## src/rtl/credit_link_tx.sv

```systemverilog
// Transmit side of a credit-flow-controlled link: valid/backpressure in,
// registered valid-only out, local credit counter refilled by return pulses.
module credit_link_tx #(
  parameter int unsigned Width    = 8,
  parameter int unsigned Credits  = 4,
  parameter int unsigned CntWidth = 8
) (
  input  logic                clk,
  input  logic                resetn,
  input  logic [Width-1:0]    d,
  input  logic                d_valid,
  output logic                d_bp,
  output logic [Width-1:0]    q,
  output logic                q_valid,
  input  logic                credit_ret,
  output logic [CntWidth-1:0] credits,
  output logic                idle,
  output logic                err
);

  localparam logic [CntWidth-1:0] CreditsInit = CntWidth'(Credits);

  logic [CntWidth-1:0] cnt_q, cnt_d;
  logic [Width-1:0]    q_q;
  logic                q_valid_q;
  logic                err_q, err_d;
  logic                send;

  // Backpressure only looks at the counter and reset, never at d_valid/credit_ret.
  assign d_bp = ~resetn | (cnt_q == '0);
  assign send = d_valid & ~d_bp;

  always_comb begin
    cnt_d = cnt_q;
    err_d = err_q;
    unique case ({send, credit_ret})
      2'b10: cnt_d = cnt_q - CntWidth'(1);
      2'b01: begin
        // A return with every slot already free is a far-end protocol error.
        if (cnt_q == CreditsInit) begin
          err_d = 1'b1;
        end else begin
          cnt_d = cnt_q + CntWidth'(1);
        end
      end
      default: cnt_d = cnt_q;
    endcase
  end

  always_ff @(posedge clk) begin
    if (!resetn) begin
      cnt_q     <= CreditsInit;
      q_valid_q <= 1'b0;
      err_q     <= 1'b0;
    end else begin
      cnt_q     <= cnt_d;
      q_valid_q <= send;
      err_q     <= err_d;
    end
  end

  // Data path is not reset; q is only meaningful while q_valid is high.
  always_ff @(posedge clk) begin
    if (send) begin
      q_q <= d;
    end
  end

  assign q       = q_q;
  assign q_valid = q_valid_q;
  assign credits = cnt_q;
  assign idle    = (cnt_q == CreditsInit);
  assign err     = err_q;

endmodule
```

## config.mk

```make
export PLATFORM = ihp-sg13g2
export DESIGN_NAME = credit_link_tx
export DESIGN_NICKNAME = d
export VERILOG_FILES = /design/src/rtl/credit_link_tx.sv
export SDC_FILE = /design/constraint.sdc
export NUM_CORES = 1
export LEC_CHECK = 0
export BUFFER_PORTS_ARGS = -buffer_cell sg13g2_buf_2
export CAP_MARGIN = 0
export CORE_MARGIN = 22
export CORE_UTILIZATION = 48
export DETAILED_ROUTE_END_ITERATION = 8
export GPL_ROUTABILITY_DRIVEN = 0
export PLACE_DENSITY_LB_ADDON = 0.3
export SLEW_MARGIN = 40
export SYNTH_ARGS = -nofsm -noshare
export SYNTH_HDL_FRONTEND = slang
export SYNTH_SLANG_ARGS = --single-unit
```

## constraint.sdc

```tcl
create_clock -name clk -period 1.2 [get_ports clk]
set_input_delay 0.24 -clock clk [delete_from_list [all_inputs] [get_ports clk]]
set_output_delay 0.24 -clock clk [all_outputs]
set_load 0.005 [all_outputs]
```

Yosys cells after proc, flatten, opt, wreduce, memory -nomap -nowiden
Index checks and enable logic that the tools add are counted.
- mux-type cells: 2
- bitwise operators: 4
- equal/unequal tests: 4
- $add $sub $neg: 2
- reductions and logical operators: 4
- operator list (kind ; count):
    8-bit case mux with 2 select lines ; 1
    8-bit by 1-bit adder with 8-bit output (second input constant) ; 1
    8-bit by 3-bit == test with 1-bit output (second input constant) ; 1
    8-bit logical NOT ; 1
    8-bit two-way mux ; 1
    8-bit by 1-bit subtractor with 8-bit output (second input constant) ; 1
    2-bit AND reduction ; 2
    2-bit by 1-bit == test with 1-bit output (second input constant) ; 1
    2-bit == test (second input constant) ; 1
    2-bit inequality test (second input constant) ; 1
    1-bit inverter ; 2
    2-bit nonzero test ; 1
    1-bit AND ; 1
    1-bit OR ; 1
- output and inout bits: 20
- logic and storage cells: 20
- register bits: 18
- input bits: 12

Depth between registers and ports, before layout
Gate-level depths: netlist of run 1.
- word-level depth: 7
- gate-level depth with buffers: 7
- mapped depth without buffers: 5

Least setup slack after synthesis of run 1
Ideal clock, no wire load.
- path type: register to register
- from: register cnt_q[1] (netlist: credits[1])
- to: register cnt_q[7] (netlist: credits[7])
- library setup time: 0.122 ns
- setup slack: -0.060 ns
- required time: 1.078 ns
- cell stages (with the launch flop): 8
- period minus slack after synthesis: 1.260 ns
- buffers on the path: 2
- data arrival time: 1.139 ns
- path through: dfrbpq_1 > buf_8 > nor4_2 > a21o_1 > nand4_1 > buf_4 > a21oi_1 > mux2_1
- cells in the longest elaborated chain, start to end: 7
- elaborated cells on any way between the ends: 14
- those cells by class: add/sub (2); eq/ne (4); mux (2); bitwise (3); reduce/logical (3)
- ends and longest elaborated chain (what ; RTL line ; text):
    start, declared ; 23 ; logic [CntWidth-1:0] cnt_q, cnt_d;
    start signal, assigned ; 52 ; cnt_q <= CreditsInit;
    start signal, assigned ; 56 ; cnt_q <= cnt_d;
    8-bit logical NOT ; 30 ; assign d_bp = ~resetn | (cnt_q == '0);
    1-bit OR ; 30 ;
    1-bit inverter ; 31 ; assign send = d_valid & ~d_bp;
    1-bit AND ; 31 ;
    2-bit by 1-bit == test with 1-bit output or 2-bit == test (tied branches) ; 36 ; unique case ({send, credit_ret})
    2-bit inequality test (no source line) or 2-bit nonzero test (tied branches) ; n/a ;
    2-bit AND reduction (no source line) ; n/a ;
Several ways; a longest one is shown, not always the timed one. The select of a mux whose other input is x is not followed.
A chain may end at the register's enable or synchronous reset.

Worst setup path after layout of run 1
- from: register cnt_q[4] (netlist: credits[4])
- to: register cnt_q[3] (netlist: credits[3])
Same word-level chain as after synthesis.

==> results.json, run 1 <==
{
  "status": "complete, but fails checks",
  "violations": "negative setup slack",
  "yosys_register_bits": 18,
  "p_leak_nw": 85.7,
  "synth_warnings": 1,
  "routed_wl_um": 5150,
  "critPathKind": "reg2reg",
  "maxSlewHeadroom_pct": 88.8,
  "post_route_cells_drive_above_1_share_pct": 26.7,
  "post_drt_wl_per_cell_um": 25.0,
  "worstSkewPairLatency_ns": 0.20,
  "grt_first_pass_wirelength_um": 8010,
  "grt_busiest_layer": "Metal2",
  "grt_usage_pct": 6.24,
  "reg2reg_depth": 7,
  "fin_util_pct": 70.8,
  "antenna_found_initial": 0,
  "cts-root-buf": "buf_2",
  "endpoint_kind": "flop",
  "core_mm2": 0.00386,
  "worstPathArrival_ns": 1.34,
  "crit_path_frequent_cell": "a21o_1",
  "setup_viol": 7,
  "overflow": 0,
  "p_sw_mw": 0.783,
  "antenna_left": 0,
  "drt_iter0_drc": 225,
  "seq_power_share_pct": 46.0,
  "dieArea_mm2": 0.0117,
  "p_int_mw": 1.69,
  "cpLargestDelayFamily": "simple AND/OR/NAND/NOR gates",
  "syn_area_mm2": 0.00199,
  "fillers": 197,
  "syn_inst": 125,
  "diodes": 0,
  "initial_core_util_pct": 51.6,
  "yosysSeqAreaShare_pct": 44.3,
  "syn_area_per_cell_um2": 15.9,
  "clockPowerShare_pct": 9.1,
  "whs_endpoint": "q[2]",
  "fin_setup_tns_ns": -0.222,
  "cts.clk_slew.worst_paths_ns": 0.06,
  "num_vias": 1268,
  "hpwl_um": 3910,
  "netSwitchingFraction_pct": 31.7,
  "slowest_delay_ns": 0.20,
  "reg2reg_setup_slack_ns": -0.06,
  "finalMaxSlewViolations": 0,
  "cp.depth": 7,
  "worstHoldStart": "d[2]",
  "rsz0062_at_grt": "yes",
  "vias_per_cell": 6.16,
  "clock_path_buffers": 2,
  "grt_use_metal2_pct": 17.3,
  "grt_use_metal3_pct": 8.57,
  "critPathBufInv": 2,
  "start_kind": "flop",
  "skew_ns": 0.0114,
  "cts_tree": "done",
  "fin_ws_ns": -0.0577,
  "grt_max_degree": 9,
  "cp_max_fo": 8,
  "rows": 16,
  "htreeDepth": 2,
  "grt_pass1_vias": 1241,
  "drtPass1Iterations": 4,
  "p_comb_share_pct": 44.8,
  "cp_cell_sequence": "nor4_2, buf_1, a21o_1, nand4_1, buf_4, nor4_1, a21o_1",
  "die_y_um": 108,
  "fanout_violations": 0,
  "drc": 0,
  "tap_cells": 0,
  "synth_flop_cell": "dfrbpq_1",
  "clock-sinks": 18,
  "synth.distinct_cells": 30,
  "holdWs_ns": 0.232,
  "fin_crit_sh_pct": 105,
  "fp.dieW_um": 108,
  "hold_viol": 0,
  "port_buffers": 31,
  "final_cell_area_mm2": 0.00273,
  "min_path_cells": 2,
  "grt_use_metal4_pct": 0.321,
  "ir_drop_uv": 4840,
  "tightest_slew_ns": 0.282,
  "cp_slowest_cell": "dfrbpq_2",
  "max_freq_ghz": 0.795,
  "maxCapViolations": 0,
  "cts_buffers": 5,
  "fin_nets": 218,
  "hold_path.class": "in2reg",
  "regToRegStartpoint": "credits[4]",
  "boundaryPins": 32,
  "pwr_density_cell_mw_per_mm2": 905,
  "fin_crit_ns": 1.26,
  "rr_endpoint": "credits[3]",
  "placed_area_mm2": 0.00254,
  "area_growth_pct": 37.3,
  "cp.required_ns": 1.28
}
## metal layers
layer   vias up  wire [µm]
Metal1      614          -
Metal4        0        445
Metal2      565       2680
Metal5        -          0
Metal3       89       2020
## kinds of logic after synthesis
group	count (synthesis)	synth area share (%)
and+or+nand+nor	56	26.3
muxes	9	8.20
AOI/OAI and AO/OA	26	13.9
DFF	18	44.3
other	1	0.365
buffers and inverters	13	5.56
xor gates and xnor gates	2	1.46
## power by group through the flow
stage | Clock [mW] | Combinational [mW] | Sequential [mW]
after floorplan | 0 | 0.534 | 1.14
after global placement | 0 | 0.892 | 1.14
after detailed placement | 0 | 0.928 | 1.15
after CTS | 0.231 | 1.04 | 1.14
after global routing | 0.261 | 1.21 | 1.15
final | 0.226 | 1.11 | 1.14
## registers in the layout (all words and copies together) (netlist names)
name / flops
err: 1
credits: 8
q_valid: 1
q: 8
## stage by stage
step | setup slack, ns | cells | power, mW
finish | -0.0577 | 206 | 2.47
global route | -0.110 | 206 | 2.63
CTS | -0.0202 | 205 | 2.40
detailed placement | 0.00593 | 191 | 2.07
global placement | 0.0480 | 191 | 2.03
floorplan | 0.00337 | 142 | 1.67
## synth_stat cells (2+ instances only)
library cell  number  share of area [%]
nor2b_1            2               0.91
or3_1              2                1.3
a22oi_1            3                1.6
or4_1              2                1.5
o21ai_1            6                2.7
dfrbpq_1          18                 44
a21oi_1           10                4.6
and2_1             3                1.4
a21o_1             2                1.3
buf_1              3                1.1
nor3_1             9                4.1
inv_1              6                1.6
nor4_1             3                1.6
nor2_1            12                4.4
buf_2              2               0.91
or2_1              2               0.91
nand2_1            7                2.6
nand4_1            3                1.6
mux2_1             9                8.2
a221oi_1           5                3.6
nand3_1            7                3.2
## cells in the final DEF, fill, tap and decap left out
cell type / n
and2_1: 3
nor2_2: 1
nand2_1: 5
a221oi_1: 5
buf_8: 3
buf_4: 2
a21oi_1: 8
nand2b_1: 1
nor3_1: 7
nor3_2: 2
or4_1: 2
tiehi: 18
mux2_1: 9
nor4_1: 2
xor2_1: 1
dfrbpq_1: 15
nor4_2: 2
inv_1: 8
nand2_2: 2
nand3_1: 7
or2_1: 2
and3_1: 1
a21o_1: 2
nand3b_1: 1
buf_2: 38
dfrbpq_2: 3
nand4_1: 3
a22oi_1: 3
xnor2_1: 1
nor2_1: 11
nor2b_1: 2
o21ai_1: 6
a21oi_2: 2
buf_1: 26
or3_1: 2
## worst max-delay path by stage
stage                     startpoint         end  slack [ns]
after floorplan           credits[0]  credits[7]       0.003
after global placement        resetn  credits[5]        0.05
after detailed placement  credits[3]  credits[3]       0.006
after CTS                 credits[5]        idle       -0.02
after global routing      credits[4]  credits[4]       -0.11
final                     credits[4]  credits[3]       -0.06
## repair_timing
item                                    CTS  global route
endpoints found under the setup margin    8            18
hold buffers                              0             0
pin swaps                                 6             5
cloned                                    0             0
setup buffers                             7             3
gates resized for setup                   8             6
## area by class of cell
class | instances | area, µm² | share of cell area (%)
clock buffer | 5 | 45.4 | 1.66
timing repair buffer | 64 | 588 | 21.5
inverter | 6 | 32.7 | 1.20
sequential | 18 | 887 | 32.5
tie | 18 | 131 | 4.78
multi-input combinational | 93 | 1040 | 38.0
clock inverter | 2 | 10.9 | 0.398
(Power assumes the default switching activity.)
==> run 2: changes to the inputs <==
--- a/config.mk
+++ b/config.mk
@@ -5,7 +5,7 @@
 export SDC_FILE = /design/constraint.sdc
 export NUM_CORES = 1
 export LEC_CHECK = 0
-export BUFFER_PORTS_ARGS = -buffer_cell sg13g2_buf_2
+export BUFFER_PORTS_ARGS = -buffer_cell sg13g2_buf_1
 export CAP_MARGIN = 0
 export CORE_MARGIN = 22
 export CORE_UTILIZATION = 48
==> run 2 against run 1 <==
Net effect:
- the flow still finishes with violations (negative setup slack)
- register-to-register slack better by 0.04 ns
- global-route usage shrank 0.51 points
- wire length is 6.3% lower
- combinational power is 5% lower
- clock power about the same
- utilization down 1.4 points
- clock skew about the same
- critical path type is now reg2out
- largest power group unchanged
==> results.json, run 2 (synthesized netlist as in run 1, its figures left out) <==
{
  "clock_path_buffers": 2,
  "grt_first_pass_wirelength_um": 7470,
  "die_y_um": 108,
  "routed_wl_um": 4820,
  "hpwl_um": 3610,
  "fin_util_pct": 69.4,
  "fin_crit_ns": 1.24,
  "ir_drop_uv": 12100,
  "core_mm2": 0.00386,
  "violations": "negative setup slack",
  "fp.dieW_um": 108,
  "drtPass1Iterations": 4,
  "grt_use_metal4_pct": 0.121,
  "cts-root-buf": "buf_2",
  "dp.cells": 194,
  "hold_viol": 0,
  "worstPathArrival_ns": 1.00,
  "drt_iter0_drc": 116,
  "overflow": 0,
  "finalMaxSlewViolations": 0,
  "final_cell_mix": "buf_1, tiehi, dfrbpq_1",
  "num_vias": 1222,
  "status": "complete, but fails checks",
  "crit_start": "credits[4]",
  "tightest_slew_ns": 0.220,
  "maxCapViolations": 0,
  "fin_ws_ns": -0.0361,
  "final_cells": 210,
  "regToRegStartpoint": "credits[4]",
  "fin_setup_tns_ns": -0.0967,
  "initial_core_util_pct": 51.6,
  "boundaryPins": 32,
  "maxSlewHeadroom_pct": 91.2,
  "reg2reg_depth": 7,
  "grt_usage_pct": 5.73,
  "max_freq_ghz": 0.809,
  "post_drt_wl_per_cell_um": 23.0,
  "hold_path.class": "in2reg",
  "grt_pass1_vias": 1159,
  "worstSkewPairLatency_ns": 0.19,
  "p_leak_nw": 87.7,
  "postCtsHoldBufs": 0,
  "clock-sinks": 18,
  "cts_buffers": 5,
  "grt_use_metal3_pct": 7.88,
  "diodes": 0,
  "critPathKind": "reg2out",
  "pwr_density_cell_mw_per_mm2": 901,
  "fillers": 188,
  "post_route_cells_drive_above_1_share_pct": 12.9,
  "mostFrequentLayoutCell": "buf_1",
  "cp_max_fo": 3,
  "fin_crit_sh_pct": 103,
  "grt_busiest_layer": "Metal2",
  "skew_ns": 0.0110,
  "area_growth_pct": 34.6,
  "whs_endpoint": "q[2]",
  "rsz0062_at_grt": "yes",
  "fanout_violations": 0,
  "antenna_left": 0,
  "grt_max_degree": 9,
  "start_kind": "flop",
  "tap_cells": 0,
  "rr_endpoint": "credits[3]",
  "reg2reg_setup_slack_ns": -0.02,
  "endpoint_kind": "primary output",
  "cts.clk_slew.worst_paths_ns": 0.07,
  "dieArea_mm2": 0.0117,
  "htreeDepth": 2,
  "drc": 0,
  "holdWs_ns": 0.229,
  "antenna_found_initial": 0,
  "min_path_cells": 2,
  "grt_use_metal2_pct": 16.0,
  "fin_nets": 222,
  "worstHoldStart": "d[2]",
  "setup_viol": 6,
  "cts_tree": "done",
  "cp.required_ns": 0.96,
  "vias_per_cell": 5.82,
  "port_buffers": 31,
  "rows": 16
}
run 2: cell types whose count changed in the layout (fill, tap and decap cells not counted):
cell / previous run / this run
buf_8: 3 / 1
buf_2: 38 / 12
nor3_1: 7 / 8
buf_1: 26 / 58
a21oi_1: 8 / 7
a21oi_2: 2 / 3
nor3_2: 2 / 1
run 2: timing repair:
action,CTS,global route
setup endpoints to repair,2,12
endpoints found under the hold margin,0,0
setup buffers,7,2
gates resized for setup,11,5
pin swaps,2,7
run 2: area by class of cell:
cell class / count / area [µm²] / share of cell area, %
multi-input combinational: 93 / 1040 / 38.7
tie: 18 / 131 / 4.87
timing repair buffer: 68 / 537 / 20.0
clock buffer: 5 / 45.4 / 1.69
inverter: 6 / 32.7 / 1.22
sequential: 18 / 887 / 33.1
clock inverter: 2 / 10.9 / 0.406
run 2: worst max path at each step:
stage               slack [ns]  cells past startpoint    endpoint
finish                   -0.04                      5        idle
global placement          0.02                      6        q[2]
floorplan                0.003                      6  credits[7]
global route              -0.1                      5        idle
CTS                      -0.02                      5        idle
detailed placement        0.02                      7  credits[5]
run 2: metal layers:
metal   share of wire (%)  vias to the layer above  wire length, µm
Metal3                 40                       80             1930
Metal4                8.4                        0              404
Metal2                 52                      523             2490
Metal5                  0                        -                0
Metal1                  -                      619                -
run 2: metrics by stage:
step	total power [mW]	area (µm²)	setup slack, ns
final	2.41	2680	-0.0361
after global routing	2.57	2680	-0.0957
after CTS	2.36	2650	-0.0179
after detailed placement	1.99	2490	0.0154
after global placement	1.96	2490	0.0179
after floorplan	1.67	2130	0.00337
run 2: power by group:
part / switching (mW) / internal (mW)
Clock: 0.137 / 0.0879
Combinational: 0.550 / 0.501
Sequential: 0.0897 / 1.05
run 2: worst max-delay path: stages, from the launching register on:
cell and delay [ns]:
dfrbpq_2 0.20, nor4_2 0.17, buf_2 0.14, buf_8 0.08, and3_1 0.13, buf_2 0.09
==> run 3: changes to the inputs <==
--- a/config.mk
+++ b/config.mk
@@ -5,11 +5,11 @@
 export SDC_FILE = /design/constraint.sdc
 export NUM_CORES = 1
 export LEC_CHECK = 0
-export BUFFER_PORTS_ARGS = -buffer_cell sg13g2_buf_1
 export CAP_MARGIN = 0
 export CORE_MARGIN = 22
-export CORE_UTILIZATION = 48
+export CORE_UTILIZATION = 50
 export DETAILED_ROUTE_END_ITERATION = 8
+export DONT_BUFFER_PORTS = 1
 export GPL_ROUTABILITY_DRIVEN = 0
 export PLACE_DENSITY_LB_ADDON = 0.3
 export SLEW_MARGIN = 40
==> run 3 against run 2 <==
Net effect:
- the run still ends with negative setup slack unresolved
- combinational power decreased by 9%
- clock power increased by 8%
- count of clock-buffer cells in the layout increased by 1
- flip-flop and latch count unchanged
- hold slack got worse by 0.12 ns
- via count decreased by 5.3%
- cell count decreased by 14%
- die area decreased by 2.4%
- sequential share of layout area increased by 2.7 points
- utilization decreased by 4.0 points
==> results.json, run 3 (synthesized netlist as in run 1, its figures left out) <==
{
  "ir_drop_uv": 9260,
  "antenna_left": 0,
  "start_kind": "flop",
  "rows": 16,
  "grt_use_metal4_pct": 0,
  "setup_viol": 2,
  "grt_use_metal3_pct": 8.32,
  "fillers": 191,
  "cp_cell_sequence": "nor4_2, buf_2, buf_1, nand3_1, a221oi_1, nor4_1, a21o_1",
  "antenna_found_initial": 0,
  "fin_util_pct": 65.4,
  "tap_cells": 0,
  "finalMaxSlewViolations": 0,
  "fin_crit_sh_pct": 101,
  "worstHoldStart": "resetn",
  "route.metal3.wl_um": 1930,
  "clock_path_buffers": 2,
  "cp_slowest_cell": "dfrbpq_2",
  "initial_core_util_pct": 52.3,
  "skew_ns": 0.0195,
  "maxCapViolations": 0,
  "dieArea_mm2": 0.0115,
  "mostFrequentLayoutCell": "buf_1",
  "routed_wl_um": 4870,
  "multiInputGateArea_mm2": 0.00106,
  "drt_iter0_drc": 160,
  "preCtsSetupSlack_ns": 0.0353,
  "rsz0062_at_grt": "yes",
  "p_total_mw": 2.36,
  "cts-root-buf": "buf_2",
  "diodes": 0,
  "cts.clk_slew.worst_paths_ns": 0.08,
  "endpoint_kind": "flop",
  "post_route_cells_drive_above_1_share_pct": 16.0,
  "cp_max_fo": 6,
  "max_freq_ghz": 0.828,
  "fin_crit_ns": 1.21,
  "p_leak_nw": 94.8,
  "overflow": 0,
  "grt_use_metal2_pct": 16.9,
  "grt_busiest_layer": "Metal2",
  "holdWs_ns": 0.114,
  "status": "complete, but fails checks",
  "core_mm2": 0.00380,
  "boundaryPins": 32,
  "cp.required_ns": 1.30,
  "final_cells": 181,
  "postCtsHoldBufs": 0,
  "die_y_um": 107,
  "cpLargestDelayFamily": "simple AND/OR/NAND/NOR gates",
  "fin_nets": 192,
  "final_cell_area_mm2": 0.00249,
  "metal2_length_um": 2580,
  "slowest_delay_ns": 0.21,
  "grt_usage_pct": 6.00,
  "clock-sinks": 18,
  "pwr_density_cell_mw_per_mm2": 949,
  "fin_ws_ns": -0.00714,
  "post_drt_wl_per_cell_um": 26.9,
  "final_cell_mix": "buf_1, tiehi, dfrbpq_1",
  "reg2reg_setup_slack_ns": -0.007,
  "grt_pass1_vias": 1087,
  "dp.cells": 160,
  "critPathBufInv": 2,
  "cts_tree": "done",
  "cts_buffers": 5,
  "regArea_um2": 891,
  "drc": 0,
  "hold_path.class": "in2reg",
  "critPathKind": "reg2reg",
  "grt_first_pass_wirelength_um": 7260,
  "drtPass1Iterations": 4,
  "worstPathArrival_ns": 1.31,
  "worstSkewPairLatency_ns": 0.20,
  "wl_metal4_um": 357,
  "hold_viol": 0,
  "port_buffers": 0,
  "grt_max_degree": 16,
  "violations": "negative setup slack",
  "regToRegStartpoint": "credits[3]",
  "tightest_slew_ns": 0.204,
  "fanout_violations": 0,
  "vias_per_cell": 6.39,
  "maxSlewHeadroom_pct": 91.9,
  "fp.dieW_um": 107,
  "area_growth_pct": 24.9,
  "htreeDepth": 2,
  "fin_setup_tns_ns": -0.00720,
  "placed_area_mm2": 0.00225,
  "crit_start": "credits[3]",
  "num_vias": 1157,
  "hpwl_um": 3550
}
==> run 3: cell types whose count changed in the layout (fill, tap and decap cells not counted), moves of 2 or more <==
cell / change
buf_1: -28
dfrbpq_1: -2
dfrbpq_2: +2
nor3_1: -3
nor3_2: +3
==> run 3: worst paths after layout <==
kind | end | cells after the start
max | credits[3] | 7
min | err | 2
min reg2reg | q[0] | 1
max reg2reg | credits[3] | 7
==> run 3: timing repair <==
action	CTS	global route
pin swaps	3	9
gates resized for setup	5	11
gates cloned	0	0
setup endpoints to repair	3	15
setup buffers	6	7
==> run 3: report_power, final <==
group          internal [mW]  total [mW]  switching (mW)
clock                 0.0974       0.244           0.146
combinational          0.449       0.952           0.503
sequential              1.05        1.16           0.112
total                   1.60        2.36           0.761
==> run 3: per-layer routing <==
layer / part of all wire (%) / vias to the layer above
Metal4: 7.3 / 0
Metal1: - / 558
Metal5: 0 / -
Metal2: 53 / 519
Metal3: 40 / 80
==> run 3: cell type report <==
| cell class | instances | area share, % |
|---|---|---|
| Clock inverter | 2 | 0.438 |
| Timing Repair Buffer | 38 | 12.6 |
| Sequential cell | 18 | 35.8 |
| Tie cell | 18 | 5.26 |
| Multi-Input combinational cell | 93 | 42.5 |
| Clock buffer | 6 | 2.12 |
| Inverter | 6 | 1.31 |
